$ cat config.mk
export PLATFORM = asap7
export DESIGN_NAME = denklem_cozucu
export DESIGN_NICKNAME = d
export VERILOG_FILES = /design/src/rtl/denklem_cozucu.sv
export SDC_FILE = /design/constraint.sdc
export NUM_CORES = 1
export LEC_CHECK = 0
export ABC_AREA = 1
export BUFFER_PORTS_ARGS = -buffer_cell BUFx2_ASAP7_75t_R
export CAP_MARGIN = 20
export CORE_MARGIN = 1
export CORE_UTILIZATION = 50
export CORNER = TC
export DETAILED_ROUTE_END_ITERATION = 12
export PLACE_DENSITY = 0.73
export SYNTH_ARGS = -nofsm -noshare
export SYNTH_HDL_FRONTEND = slang
export SYNTH_SLANG_ARGS = --single-unit
$ cat constraint.sdc
# times in ps, capacitances in fF
create_clock -name clk -period 325 [get_ports clk]
set_input_delay 32.5 -clock clk [delete_from_list [all_inputs] [get_ports clk]]
set_output_delay 32.5 -clock clk [all_outputs]
set_load 3 [all_outputs]
$ cat src/rtl/denklem_cozucu.sv
// denklem_cozucu: finds the smallest x with A*x+C == y (mod 2^YW), one candidate per clock.
// f(x) is built incrementally in r_acc, so a single adder covers the whole search.
module denklem_cozucu #(
    parameter int XW = 3,
    parameter int YW = 5,
    parameter int A  = 3,
    parameter int C  = 4
) (
    input  logic          clk,
    input  logic          rst,
    input  logic          start,
    input  logic [YW-1:0] y_in,
    output logic          busy,
    output logic          done,
    output logic          found,
    output logic [XW-1:0] x_out
);
    typedef enum logic [1:0] {IDLE, SEARCH, DONE} state_t;
    localparam logic [YW-1:0] A_M = YW'(A);
    localparam logic [YW-1:0] C_M = YW'(C);
    state_t        r_state;
    state_t        w_next;
    logic [XW-1:0] r_x_cnt;
    logic [XW-1:0] r_x_out;
    logic [YW-1:0] r_acc;
    logic [YW-1:0] r_y_q;
    logic          r_found;
    logic          w_hit;
    logic          w_last;
    assign w_hit  = r_acc == r_y_q;
    assign w_last = r_x_cnt == '1;
    always_comb begin
        w_next = r_state;
        w_next = r_state == IDLE   ? (start ? SEARCH : IDLE) :
                 r_state == SEARCH ? ((w_hit || w_last) ? DONE : SEARCH) : IDLE;
    end
    always_ff @(posedge clk) begin
        if (rst) begin
            r_state <= IDLE;
            r_x_cnt <= '0;
            r_acc   <= '0;
            r_y_q   <= '0;
            r_found <= 1'b0;
            r_x_out <= '0;
        end else begin
            r_state <= w_next;
            if (r_state == IDLE && start) begin
                r_y_q   <= y_in;
                r_x_cnt <= '0;
                r_acc   <= C_M;
            end
            // first hit wins, so the smallest x is reported even after a wrap
            if (r_state == SEARCH) begin
                if (w_hit) begin
                    r_found <= 1'b1;
                    r_x_out <= r_x_cnt;
                end else if (w_last) begin
                    r_found <= 1'b0;
                    r_x_out <= '0;
                end else begin
                    r_x_cnt <= r_x_cnt + 1'b1;
                    r_acc   <= r_acc + A_M;
                end
            end
        end
    end
    assign busy  = r_state == SEARCH;
    assign done  = r_state == DONE;
    assign found = r_found;
    assign x_out = r_x_out;
endmodule
$ cat asap7_excerpts/config.mk
# From asap7/config.mk (excerpt)
# A value set with ?= is a default, which the design's own settings replace.
export DONT_USE_CELLS          = *x1p*_ASAP7* *xp*_ASAP7*
export DONT_USE_CELLS          += SDF* ICG*
export PLACE_DENSITY ?= 0.60
export MIN_ROUTING_LAYER       ?= M2
export MIN_CLK_ROUTING_LAYER   ?= M4
export MAX_ROUTING_LAYER       ?= M7
$ cat asap7_excerpts/tech.lef
# From asap7/lef/asap7_tech_1x_201209.lef (excerpt)
LAYER M2
  TYPE ROUTING ;
  DIRECTION HORIZONTAL ;
  WIDTH 0.018 ;
  PITCH 0.045 0.036 ;
END M2
LAYER M3
  TYPE ROUTING ;
  DIRECTION VERTICAL ;
  PITCH 0.036 ;
  WIDTH 0.018 ;
END M3
LAYER M4
  TYPE ROUTING ;
  DIRECTION HORIZONTAL ;
  PITCH 0.048 ;
  WIDTH 0.024 ;
END M4
LAYER M5
  TYPE ROUTING ;
  DIRECTION VERTICAL ;
  PITCH 0.048 ;
  WIDTH 0.024 ;
END M5
LAYER M6
  TYPE ROUTING ;
  DIRECTION HORIZONTAL ;
  PITCH 0.064 ;
  WIDTH 0.032 ;
END M6
LAYER M7
  TYPE ROUTING ;
  DIRECTION VERTICAL ;
  PITCH 0.064 ;
  WIDTH 0.032 ;
  TYPE ROUTING ;
  DIRECTION VERTICAL ;
END M7
# From asap7/lef/asap7sc7p5t_28_R_1x_220121a.lef (excerpt)
SITE asap7sc7p5t
  CLASS CORE ;
  SIZE 0.054 BY 0.270 ;
END asap7sc7p5t
$ cat asap7_excerpts/setRC.tcl
# From asap7/setRC.tcl (excerpt)
# Resistance in kohm and capacitance in fF, per um of wire. Final timing uses extracted values instead.
set_layer_rc -layer M2 -resistance 4.62311E-02 -capacitance 1.84542E-01
set_layer_rc -layer M3 -resistance 3.63251E-02 -capacitance 1.53955E-01
set_layer_rc -layer M4 -resistance 2.03083E-02 -capacitance 1.89434E-01
set_layer_rc -layer M5 -resistance 1.93005E-02 -capacitance 1.71593E-01
set_layer_rc -layer M6 -resistance 1.18619E-02 -capacitance 1.76146E-01
set_layer_rc -layer M7 -resistance 1.25311E-02 -capacitance 1.47030E-01
set_wire_rc -signal -resistance 3.23151E-02 -capacitance 1.73323E-01
set_wire_rc -clock -resistance 5.13971E-02 -capacitance 1.44549E-01
$ cat asap7_excerpts/cells.lib
/* An excerpt, not the whole library; the values are those that the flow read. It holds, for a
   selection of cell families, the type with the most total area after synthesis of run 1. It also
   covers part of the worst setup path after synthesis of run 1. Delay tables are given for some
   arcs of that path, cut to the rows and columns near its slews and loads. Of an arc's conditions,
   only those that set its delay on the path are kept. Units and nominal conditions, the same in
   each file, are given once. Everything else is left out. */
/* asap7/lib/NLDM/asap7sc7p5t_AO_RVT_TT_nldm_211120.lib.gz */
library (asap7sc7p5t_AO_RVT_TT_nldm_211120) {
  delay_model : table_lookup;
  capacitive_load_unit (1,ff);
  leakage_power_unit : "1pW";
  time_unit : "1ps";
  voltage_unit : "1V";
  input_threshold_pct_fall : 50;
  input_threshold_pct_rise : 50;
  nom_temperature : 25;
  nom_voltage : 0.7;
  output_threshold_pct_fall : 50;
  output_threshold_pct_rise : 50;
  slew_lower_threshold_pct_fall : 10;
  slew_lower_threshold_pct_rise : 10;
  slew_upper_threshold_pct_fall : 90;
  slew_upper_threshold_pct_rise : 90;
  operating_conditions (PVT_0P7V_25C) {
    process : 1;
    temperature : 25;
    voltage : 0.7;
  }
  lu_table_template (delay_template_7x7_x1) {
    variable_1 : input_net_transition;
    variable_2 : total_output_net_capacitance;
  }
  cell (AOI21x1_ASAP7_75t_R) {
    area : 0.11664;
    leakage_power () {
      value : 126.959;
    }
    pin (Y) {
      direction : output;
      function : "(!A1 * !B) + (!A2 * !B)";
      max_capacitance : 23.04;
      timing () {
        related_pin : "A2";
        timing_sense : negative_unate;
        timing_type : combinational;
        cell_rise (delay_template_7x7_x1) {
          index_1 ("10, 20");
          index_2 ("0.36, 0.72");
          values ( \
            "10.205, 11.6247", \
            "12.4691, 14.1163" \
          );
        }
      }
    }
    pin (A1) {
      direction : input;
      capacitance : 1.11252;
      rise_capacitance : 1.09883;
      fall_capacitance : 1.11252;
    }
    pin (A2) {
      direction : input;
      capacitance : 0.963289;
      rise_capacitance : 0.963289;
      fall_capacitance : 0.962465;
    }
    pin (B) {
      direction : input;
      capacitance : 1.13437;
      rise_capacitance : 1.13437;
      fall_capacitance : 1.1324;
    }
  }
}
/* asap7/lib/NLDM/asap7sc7p5t_INVBUF_RVT_TT_nldm_220122.lib.gz */
library (asap7sc7p5t_INVBUF_RVT_TT_nldm_211120) {
  lu_table_template (delay_template_7x7_x1) {
    variable_1 : input_net_transition;
    variable_2 : total_output_net_capacitance;
  }
  cell (INVx2_ASAP7_75t_R) {
    area : 0.05832;
    pin (Y) {
      direction : output;
      function : "!A";
      max_capacitance : 92.16;
      timing () {
        related_pin : "A";
        timing_sense : negative_unate;
        timing_type : combinational;
        cell_rise (delay_template_7x7_x1) {
          index_1 ("20, 40");
          index_2 ("1.44, 2.88");
          values ( \
            "11.0707, 14.8192", \
            "14.8689, 20.0835" \
          );
        }
      }
    }
    pin (A) {
      direction : input;
      capacitance : 1.19281;
      rise_capacitance : 1.19281;
      fall_capacitance : 1.19161;
    }
  }
}
/* asap7/lib/NLDM/asap7sc7p5t_OA_RVT_TT_nldm_211120.lib.gz */
library (asap7sc7p5t_OA_RVT_TT_nldm_211120) {
  lu_table_template (delay_template_7x7_x1) {
    variable_1 : input_net_transition;
    variable_2 : total_output_net_capacitance;
  }
  cell (OA211x2_ASAP7_75t_R) {
    area : 0.11664;
    leakage_power () {
      value : 158.446;
    }
    pin (Y) {
      direction : output;
      function : "(A1 * B * C) + (A2 * B * C)";
      max_capacitance : 92.16;
    }
    pin (A1) {
      direction : input;
      capacitance : 0.488092;
      rise_capacitance : 0.483123;
      fall_capacitance : 0.488092;
    }
    pin (A2) {
      direction : input;
      capacitance : 0.516908;
      rise_capacitance : 0.516651;
      fall_capacitance : 0.516908;
    }
    pin (B) {
      direction : input;
      capacitance : 0.393812;
      rise_capacitance : 0.393812;
      fall_capacitance : 0.387549;
    }
    pin (C) {
      direction : input;
      capacitance : 0.404454;
      rise_capacitance : 0.404454;
      fall_capacitance : 0.395856;
    }
  }
  cell (OAI21x1_ASAP7_75t_R) {
    area : 0.11664;
    pin (Y) {
      direction : output;
      function : "(!A1 * !A2) + (!B)";
      max_capacitance : 46.08;
      timing () {
        related_pin : "A2";
        timing_sense : negative_unate;
        timing_type : combinational;
        cell_fall (delay_template_7x7_x1) {
          index_1 ("20, 40");
          index_2 ("0.72, 1.44");
          values ( \
            "11.1191, 13.4981", \
            "14.0621, 16.9359" \
          );
        }
      }
    }
    pin (A1) {
      direction : input;
      capacitance : 1.1124;
      rise_capacitance : 1.1124;
      fall_capacitance : 1.09705;
    }
    pin (A2) {
      direction : input;
      capacitance : 0.952497;
      rise_capacitance : 0.952497;
      fall_capacitance : 0.952422;
    }
    pin (B) {
      direction : input;
      capacitance : 1.25069;
      rise_capacitance : 1.24855;
      fall_capacitance : 1.25069;
    }
  }
}
/* asap7/lib/NLDM/asap7sc7p5t_SEQ_RVT_TT_nldm_220123.lib */
library (asap7sc7p5t_SEQ_RVT_TT_nldm_220123) {
  lu_table_template (delay_template_7x7) {
    variable_1 : input_net_transition;
    variable_2 : total_output_net_capacitance;
  }
  cell (DFFHQNx1_ASAP7_75t_R) {
    area : 0.2916;
    leakage_power () {
      value : 229.737;
    }
    pin (QN) {
      direction : output;
      function : "IQN";
      max_capacitance : 46.08;
      timing () {
        related_pin : "CLK";
        timing_sense : non_unate;
        timing_type : rising_edge;
        cell_rise (delay_template_7x7) {
          index_1 ("5, 10, 20");
          index_2 ("2.88, 5.76");
          values ( \
            "59.6949, 73.0025", \
            "61.4278, 74.7336", \
            "64.6866, 77.9935" \
          );
        }
      }
    }
    pin (CLK) {
      direction : input;
      capacitance : 0.474736;
      rise_capacitance : 0.474467;
      fall_capacitance : 0.474736;
    }
    pin (D) {
      direction : input;
      capacitance : 0.558822;
      rise_capacitance : 0.558822;
      fall_capacitance : 0.555706;
    }
    ff (IQN,IQNN) {
      clocked_on : "CLK";
      next_state : "!D";
    }
  }
}
/* asap7/lib/NLDM/asap7sc7p5t_SIMPLE_RVT_TT_nldm_211120.lib.gz */
library (asap7sc7p5t_SIMPLE_RVT_TT_nldm_211120) {
  lu_table_template (delay_template_7x7_x1) {
    variable_1 : input_net_transition;
    variable_2 : total_output_net_capacitance;
  }
  cell (NAND2x1_ASAP7_75t_R) {
    area : 0.08748;
    leakage_power () {
      value : 91.2355;
    }
    pin (Y) {
      direction : output;
      function : "(!A) + (!B)";
      max_capacitance : 46.08;
    }
    pin (A) {
      direction : input;
      capacitance : 0.990183;
      rise_capacitance : 0.990183;
      fall_capacitance : 0.953971;
    }
    pin (B) {
      direction : input;
      capacitance : 0.990331;
      rise_capacitance : 0.988843;
      fall_capacitance : 0.990331;
    }
  }
  cell (NOR2x1_ASAP7_75t_R) {
    area : 0.08748;
    leakage_power () {
      value : 82.0628;
    }
    pin (Y) {
      direction : output;
      function : "(!A * !B)";
      max_capacitance : 46.08;
      timing () {
        related_pin : "A";
        timing_sense : negative_unate;
        timing_type : combinational;
        cell_fall (delay_template_7x7_x1) {
          index_1 ("5, 10, 20");
          index_2 ("1.44, 2.88, 5.76");
          values ( \
            "11.2902, 16.0554, 25.5098", \
            "12.9493, 17.715, 27.2421", \
            "16.4268, 21.2972, 30.6636" \
          );
        }
      }
    }
    pin (A) {
      direction : input;
      capacitance : 1.00136;
      rise_capacitance : 0.963743;
      fall_capacitance : 1.00136;
    }
    pin (B) {
      direction : input;
      capacitance : 1.01718;
      rise_capacitance : 1.01718;
      fall_capacitance : 1.01471;
    }
  }
  cell (XOR2x1_ASAP7_75t_R) {
    area : 0.17496;
    pin (Y) {
      direction : output;
      function : "(A * !B) + (!A * B)";
      max_capacitance : 46.08;
      timing () {
        related_pin : "A";
        timing_sense : positive_unate;
        timing_type : combinational;
        when : "!B";
        cell_rise (delay_template_7x7_x1) {
          index_1 ("40, 80");
          index_2 ("1.44, 2.88");
          values ( \
            "29.843, 35.7041", \
            "36.1852, 41.969" \
          );
        }
      }
    }
    pin (A) {
      direction : input;
      capacitance : 1.519;
      rise_capacitance : 1.519;
      fall_capacitance : 1.50278;
    }
    pin (B) {
      direction : input;
      capacitance : 1.52258;
      rise_capacitance : 1.52258;
      fall_capacitance : 1.4808;
    }
  }
}
# Cells and area after synthesis of run 1, for the excerpt's cell types
# lib_cell n area_um2
set synth_cell_usage {}
lappend synth_cell_usage {DFFHQNx1 19 5.540}
lappend synth_cell_usage {NAND2x1 20 1.750}
lappend synth_cell_usage {AOI21x1 12 1.400}
lappend synth_cell_usage {OA211x2 7 0.816}
lappend synth_cell_usage {OAI21x1 7 0.816}
lappend synth_cell_usage {NOR2x1 8 0.700}
lappend synth_cell_usage {XOR2x1 4 0.700}
lappend synth_cell_usage {INVx2 2 0.117}
lappend synth_cell_usage {{types not in the excerpt (20)} 55 6.094}
lappend synth_cell_usage {{all cells} 134 17.933}

# Cell delays on the worst setup path before layout of run 1
# No wires, ideal clock.
dict set report synth_path_start {
  path_type {register -> register}
  launch_clock_arrival_ps 0.0
}
# lib_cell pins edges input_transition_ps fanout load_fF cell_delay_ps
set synth_path_arcs {}
lappend synth_path_arcs {DFFHQNx1 {CLK to QN} {rise to rise} 0.0 5 5.30 69.2}
lappend synth_path_arcs {XOR2x1 {A to Y} {rise to rise} 57.0 1 2.05 35.0}
lappend synth_path_arcs {NOR2x2 {B to Y} {rise to fall} 31.5 6 5.05 22.2}
lappend synth_path_arcs {INVx2 {A to Y} {fall to rise} 24.6 2 2.08 13.8}
lappend synth_path_arcs {NOR2x1 {A to Y} {rise to fall} 15.4 3 2.50 18.4}
lappend synth_path_arcs {NOR2x1 {B to Y} {fall to rise} 23.9 3 2.86 22.7}
lappend synth_path_arcs {OAI21x1 {A2 to Y} {rise to fall} 31.3 1 0.96 13.7}
lappend synth_path_arcs {AOI21x1 {A2 to Y} {fall to rise} 18.7 1 0.56 13.1}
dict set report synth_capture {
  arrival_time_ps 208.0
  required_time_ps 303.5
  path_slack_ps 95.5
}

==> results of run 1 <==
[placed cells by master (no fill, tap or decap)]
cell,n
DFFHQNx1,19
AOI21x1,12
OA21x2,4
AND2x4,1
XOR2x1,4
XOR2x2,2
OAI21x1,7
AND2x2,2
AOI22x1,1
NOR3x2,1
NOR2x2,1
OR3x1,1
NAND2x1,20
NAND3x1,6
AO21x1,4
BUFx2,17
NOR2x1,8
OA211x2,7
INVx8,1
NAND2x2,2
BUFx3,1
INVx2,2
AND3x1,4
INVx1,14
NAND3x2,1
XNOR2x2,4
INVx3,1
AOI211x1,1
[power by group through the flow]
stage / Clock (mW) / Sequential [mW] / Combinational, mW
final: 0.0335 / 0.0865 / 0.0786
after global routing: 0.0359 / 0.0871 / 0.0825
after CTS: 0.0344 / 0.0866 / 0.0789
after detailed placement: 0 / 0.0898 / 0.0786
after global placement: 0 / 0.0896 / 0.0779
after floorplan: 0 / 0.0889 / 0.0731
[sequential cells by signal, indices dropped and copies added (netlist names)]
name     cells
r_x_cnt      3
r_y_q        5
r_state      2
r_acc        5
found        1
x_out        3
[worst min path at each step]
stage,from,to,slack [ps],depth (start not counted)
2_1_floorplan,y_in[0],r_y_q[0],52,1
3_3_place_gp,x_out[1],x_out[1],62,3
5_1_grt,rst,x_out[1],9,2
3_5_place_dp,x_out[0],x_out[0],63,3
4_1_cts,rst,x_out[1],9,2
6_report,rst,x_out[0],9,2
[Yosys cell counts, types with 3 or more instances]
| library cell | number |
|---|---|
| AND3x1 | 4 |
| AO21x1 | 4 |
| AOI21x1 | 12 |
| BUFx2 | 3 |
| DFFHQNx1 | 19 |
| INVx1 | 14 |
| NAND2x1 | 20 |
| NAND3x1 | 6 |
| NOR2x1 | 8 |
| OA211x2 | 7 |
| OA21x2 | 4 |
| OAI21x1 | 7 |
| XNOR2x2 | 4 |
| XOR2x1 | 4 |
[per-layer routing]
metal | routed length, um | vias up | GRT usage
M2 | 109 | 591 | 0.122
M7 | 0 | - | 0
M4 | 14 | 13 | 0.0146
M6 | 0 | 0 | 0
M1 | - | 458 | -
M3 | 141 | 38 | 0.114
M5 | 11 | 0 | 0.0266
[layout make-up]
cell class / instances / area (um^2)
clock buffers: 4 / 0.292
well taps: 42 / 1.22
repair buffers: 14 / 1.04
multi-input cells: 93 / 11.0
inverters: 18 / 0.948
fillers: 195 / 13.7
flip-flops and latches: 19 / 5.54
[worst max-delay path: cells and delay by family, from the launching register on]
kind                      cells  cell delay [ps]
buffers and inverters         1               15
xor gates and xnor gates      1               37
AOI/OAI and AO/OA             2               28
and+or+nand+nor               3               70
DFF                           1               82
[cell families after synthesis]
logic type | after synthesis | synth area share
simple gates | 47 | 0.289
buf+inv | 22 | 0.0797
compound gates | 36 | 0.229
flops | 19 | 0.309
xor+xnor | 10 | 0.0927
[metrics by stage]
step,cell area (um^2),util
after floorplan,17.9,-
after global placement,19.7,0.585
after detailed placement,19.7,0.585
after CTS,20.0,0.594
after global routing,20.0,0.594
final,20.0,0.594
==> reports/qor.csv, run 1 <==
stage,metric,value,unit
run_status,outcome,"finished, final reports clean",
yosys,postSynthCellCount,134,
drt,drt-initial-drc-count,14,
timing,rsz0062_at_grt,no,
power,p_per_area,9930,nW/um^2
yosys,syn_area_per_cell,0.134,um^2
layout,antenna_cells,0,
layout,finalNonFillerCells,190,
die,die-area,63.8,um^2
power,sequentialPowerShare,0.436,
clock_network,clockRootBuffer,BUFx2,
place,gp_congestion,0.466,
timing,finalSetupTns,0,ps
power,p_int,0.123,mW
power,power_frac_comb,0.396,
critical_path,crit_start,r_acc[0],
power,p_sw_frac,0.379,
job,max_cap_viol_count,0,
place,dp.cells,186,
critical_path,worst-path-max-fanout,6,
timing,setup_slack,78.7,ps
layout,fin_nets,157,
place,dpl.hpwl,221,um
critical_path,start_kind,register,
power,power_switching,0.0753,mW
yosys,ys_types,28,
worst_hold_path,worst_hold_path_type,in -> reg,
place,pre_cts_slack,81.0,ps
yosys,synth_area_leaders,"DFFHQNx1 31%, NAND2x1 9.8%, AOI21x1 7.8%",
yosys,yosysSeqAreaShare,0.309,
clock_network,cts_tree,done,
critical_path,ff2ff_setup_slack,79,ps
critical_path,rr_worst_depth,7,
place,port_buffers,13,
yosys,synth_top_flop_cell,DFFHQNx1,
drt,first_pass_iters,2,
critical_path,crit_chain,XOR2x1 -> NOR2x2 -> INVx2 -> NOR2x1 -> NOR2x1 -> OAI21x1 -> AOI21x1,
clock_network,cts.sinks,19,
drt,viasPerCell,5.79,
global_routing,grt_max_degree,12,
critical_path,slowest_stage,DFFHQNx1,
timing,worst_pin_slew,82.8,ps
power,ir_drop,2.58,mV
power,pwr-share-clk,0.168,
drt,drt-total-wl,277,um
clock_network,clk_latency,46,ps
die,start_util,0.532,
die,die_h,7.99,um
critical_path,slowest_delay,82,ps
clock_network,h-tree-depth,1,
yosys,ys_ff_latch,19,
clock_network,clkTransAtPathRegs,32,ps
critical_path,crit_top_cell,NOR2x1,
power,power,0.199,mW
clock_network,holdBufCountCts,0,
timing,finalMaxSlewViolations,0,
yosys,synth_area_leader_cell,DFFHQNx1,
die,rows,21,
drt,vias,1100,
die,die_w,7.99,um
timing,worst_hold_slack,9.47,ps
clock_network,cts_buffers,3,
critical_path,arrival,279,ps
timing,finalCritPeriodShare,0.758,
clock_network,cts.path.max_buffers,2,
global_routing,grt_overflow,0,
timing,fin_worst_skew,3.46,ps
yosys,synth_area,17.9,um^2
global_routing,first_global_vias,1074,
critical_path,worstSetupPathType,reg -> reg,
yosys,synth_top_area_share,0.309,
timing,fmax,4060,MHz
power,leakage,15.9,nW
critical_path,r2r-start,r_acc[0],
drt,final_antenna_net_count,0,
die,core-area,33.7,um^2
yosys,ys_async_sr_fraction,0,
drt,drc,0,
timing,slew_headroom,0.741,
yosys,yosys_warnings,1,
yosys,syn_nets,142,
critical_path,worstReg2RegEnd,x_out[1],
clock_network,post-cts-setup-buffers,0,
critical_path,end_kind,register,
timing,setup_viol,0,
layout,drive_above_1_share,0.318,
global_routing,track_usage,0.0566,
global_routing,grt_first_pass_wirelength,471,um
critical_path,cp-endpoint,x_out[1],
drt,avgRoutedWirePerCell,1.46,um
clock_network,ctsResizeCount,0,
die,ios,14,
critical_path,crit_required,357,ps
timing,post-route-min-period,246,ps
timing,finalHoldViolations,0,
layout,layout-area-overhead-vs-synth,11.5,%
Power figures use the tool's default switching activity.
==> run 2: changes to the inputs <==
- ABC_AREA: 1 -> 0
- PLACE_DENSITY: 0.73 -> 0.74
- clock period: 325 -> 247 ps (I/O delays scaled with it)
==> reports/qor.csv, run 2 <==
stage,metric,value,unit
run_status,outcome,"finished, final reports clean",
yosys,ys_async_sr_fraction,0,
layout,finalNonFillerCells,169,
yosys,syn_nets,114,
place,pre_cts_slack,-6.83,ps
die,start_util,0.521,
drt,drc,0,
critical_path,crit_family,compound AO/OA/AOI/OAI gates,
yosys,synth_area_leaders,"DFFHQNx1 40%, AOI21x1 5.0%, NAND2x1 5.0%",
global_routing,track_usage,0.0569,
yosys,synth_area,14.0,um^2
layout,fin_nets,140,
clock_network,clockRootBuffer,BUFx2,
global_routing,grt_first_pass_wirelength,382,um
timing,fin_worst_skew,3.93,ps
yosys,ys_types,22,
yosys,syn_area_per_cell,0.132,um^2
timing,fmax,4120,MHz
die,core-area,26.9,um^2
timing,finalSetupTns,0,ps
critical_path,cp.buffers_inverters,0,
layout,layout-area-overhead-vs-synth,21.2,%
drt,first_pass_iters,4,
timing,setup_viol,0,
yosys,synth_top_flop_cell,DFFHQNx1,
critical_path,crit_chain,XOR2x2 -> AO221x2 -> OA31x2 -> OR3x1 -> AOI21x1,
layout,layout_common_cells,"19 x DFFHQNx1, 18 x BUFx2, 15 x INVx1",
timing,worst_hold_slack,5.11,ps
place,port_buffers,13,
timing,slew_headroom,0.754,
layout,drive_above_1_share,0.427,
worst_hold_path,worst_hold_path_type,in -> reg,
yosys,postSynthCellCount,106,
critical_path,start_kind,register,
clock_network,cts_tree,done,
layout,reg.largest.list,"r_acc x5, r_y_q x5",
global_routing,grt_overflow,0,
clock_network,h-tree-depth,1,
job,max_cap_viol_count,0,
clock_network,clk_latency,46,ps
critical_path,arrival,275,ps
power,leakage,14.8,nW
clock_network,clkTransAtPathRegs,33,ps
clock_network,cts.path.max_buffers,2,
yosys,synth_area_leader_cell,DFFHQNx1,
power,power,0.229,mW
power,ir_drop,4.74,mV
die,ios,14,
drt,drt-total-wl,216,um
place,gp_congestion,0.486,
timing,post-route-min-period,243,ps
layout,fin_util,0.632,
die,die_h,7.29,um
timing,rsz0062_at_grt,yes,
critical_path,worstSetupPathType,reg -> reg,
global_routing,grt_max_degree,14,
timing,worst_pin_slew,78.7,ps
place,dp.cells,161,
global_routing,first_global_vias,929,
critical_path,slowest_stage,DFFHQNx1,
die,rows,19,
die,die-area,53.1,um^2
critical_path,worst-path-max-fanout,11,
layout,antenna_cells,0,
place,dpl-instance-area,16.3,um^2
power,p_per_area,13500,nW/um^2
timing,finalCritPeriodShare,0.982,
place,dpl.hpwl,164,um
layout,stdcell_area,17.0,um^2
yosys,synth_top_area_share,0.396,
drt,viasPerCell,5.76,
critical_path,crit_required,279,ps
drt,final_antenna_net_count,0,
drt,drt-initial-drc-count,36,
yosys,yosys_warnings,1,
timing,setup_slack,4.43,ps
timing,finalHoldViolations,0,
yosys,ys_ff_latch,19,
yosys,synth_common_cells,"19 x DFFHQNx1, 15 x INVx1, 8 x NAND2x1",
critical_path,end_kind,register,
drt,avgRoutedWirePerCell,1.28,um
yosys,yosysSeqAreaShare,0.396,
clock_network,cts_buffers,3,
layout,mostFrequentLayoutCell,DFFHQNx1,
drt,vias,974,
clock_network,ctsResizeCount,0,
clock_network,cts.sinks,19,
timing,finalMaxSlewViolations,0,
critical_path,slowest_delay,62,ps
yosys,synth.most_common_cell,DFFHQNx1,
die,die_w,7.29,um
==> run 2: cell count changes after synthesis, sizes merged, moves of 3 or more <==
cell,before,now
AO21,4,1
AO32,0,4
AOI21,12,6
INV,18,15
NAND2,22,8
NAND3,7,0
OAI21,7,3
OR3,1,7
XNOR2,4,1
==> run 2: final timing paths <==
check | start | end | slack (ps) | cells past startpoint
min | y_in[3] | r_y_q[3] | 5 | 2
min reg2reg | x_out[1] | x_out[1] | 67 | 2
max reg2reg | r_y_q[2] | r_x_cnt[0] | 4 | 5
max | r_y_q[2] | r_x_cnt[0] | 4 | 5
==> run 2: cell families (layout without fill, tap and decap cells) <==
kind of cell / Yosys count / after routing / share of synthesized area
XOR/XNOR: 5 / 5 / 0.0573
flip-flops: 19 / 19 / 0.396
buffers and inverters: 21 / 46 / 0.0885
AO/OA/AOI/OAI: 28 / 28 / 0.250
AND/OR/NAND/NOR: 33 / 33 / 0.208
==> run 2: area by class of cell <==
type / count / area, um^2
clock buffers: 4 / 0.292
fillers: 142 / 9.90
inverters: 15 / 0.656
multi-input cells: 66 / 7.22
flip-flops and latches: 19 / 5.54
well taps: 38 / 1.11
repair buffers: 27 / 2.16
==> run 2: power by group <==
| group | switching (mW) | total, mW | internal (mW) |
|---|---|---|---|
| clock | 0.0276 | 0.0442 | 0.0166 |
| combinational | 0.0367 | 0.0767 | 0.0401 |
| sequential | 0.00524 | 0.108 | 0.103 |
==> run 2: worst reg2reg max path, stage delays in order (launching register included) <==
cell      delay (ps)
DFFHQNx1          62
XOR2x2            32
AO221x2           40
OA31x2            42
OR3x1             38
AOI21x1           14
==> run 2: timing repair <==
action,4_1_cts,5_1_grt
gates cloned,0,0
setup buffers,1,2
hold endpoints to repair,1,0
hold buffers,1,0
endpoints found under the setup margin,10,5
==> run 2: metal layers <==
metal	vias to the layer above	track usage	wire length (um)
M7	-	0	0
M6	0	0	0
M5	0	0.0257	11
M4	12	0.0211	16
M3	47	0.0974	98
M2	505	0.138	90
M1	410	-	-
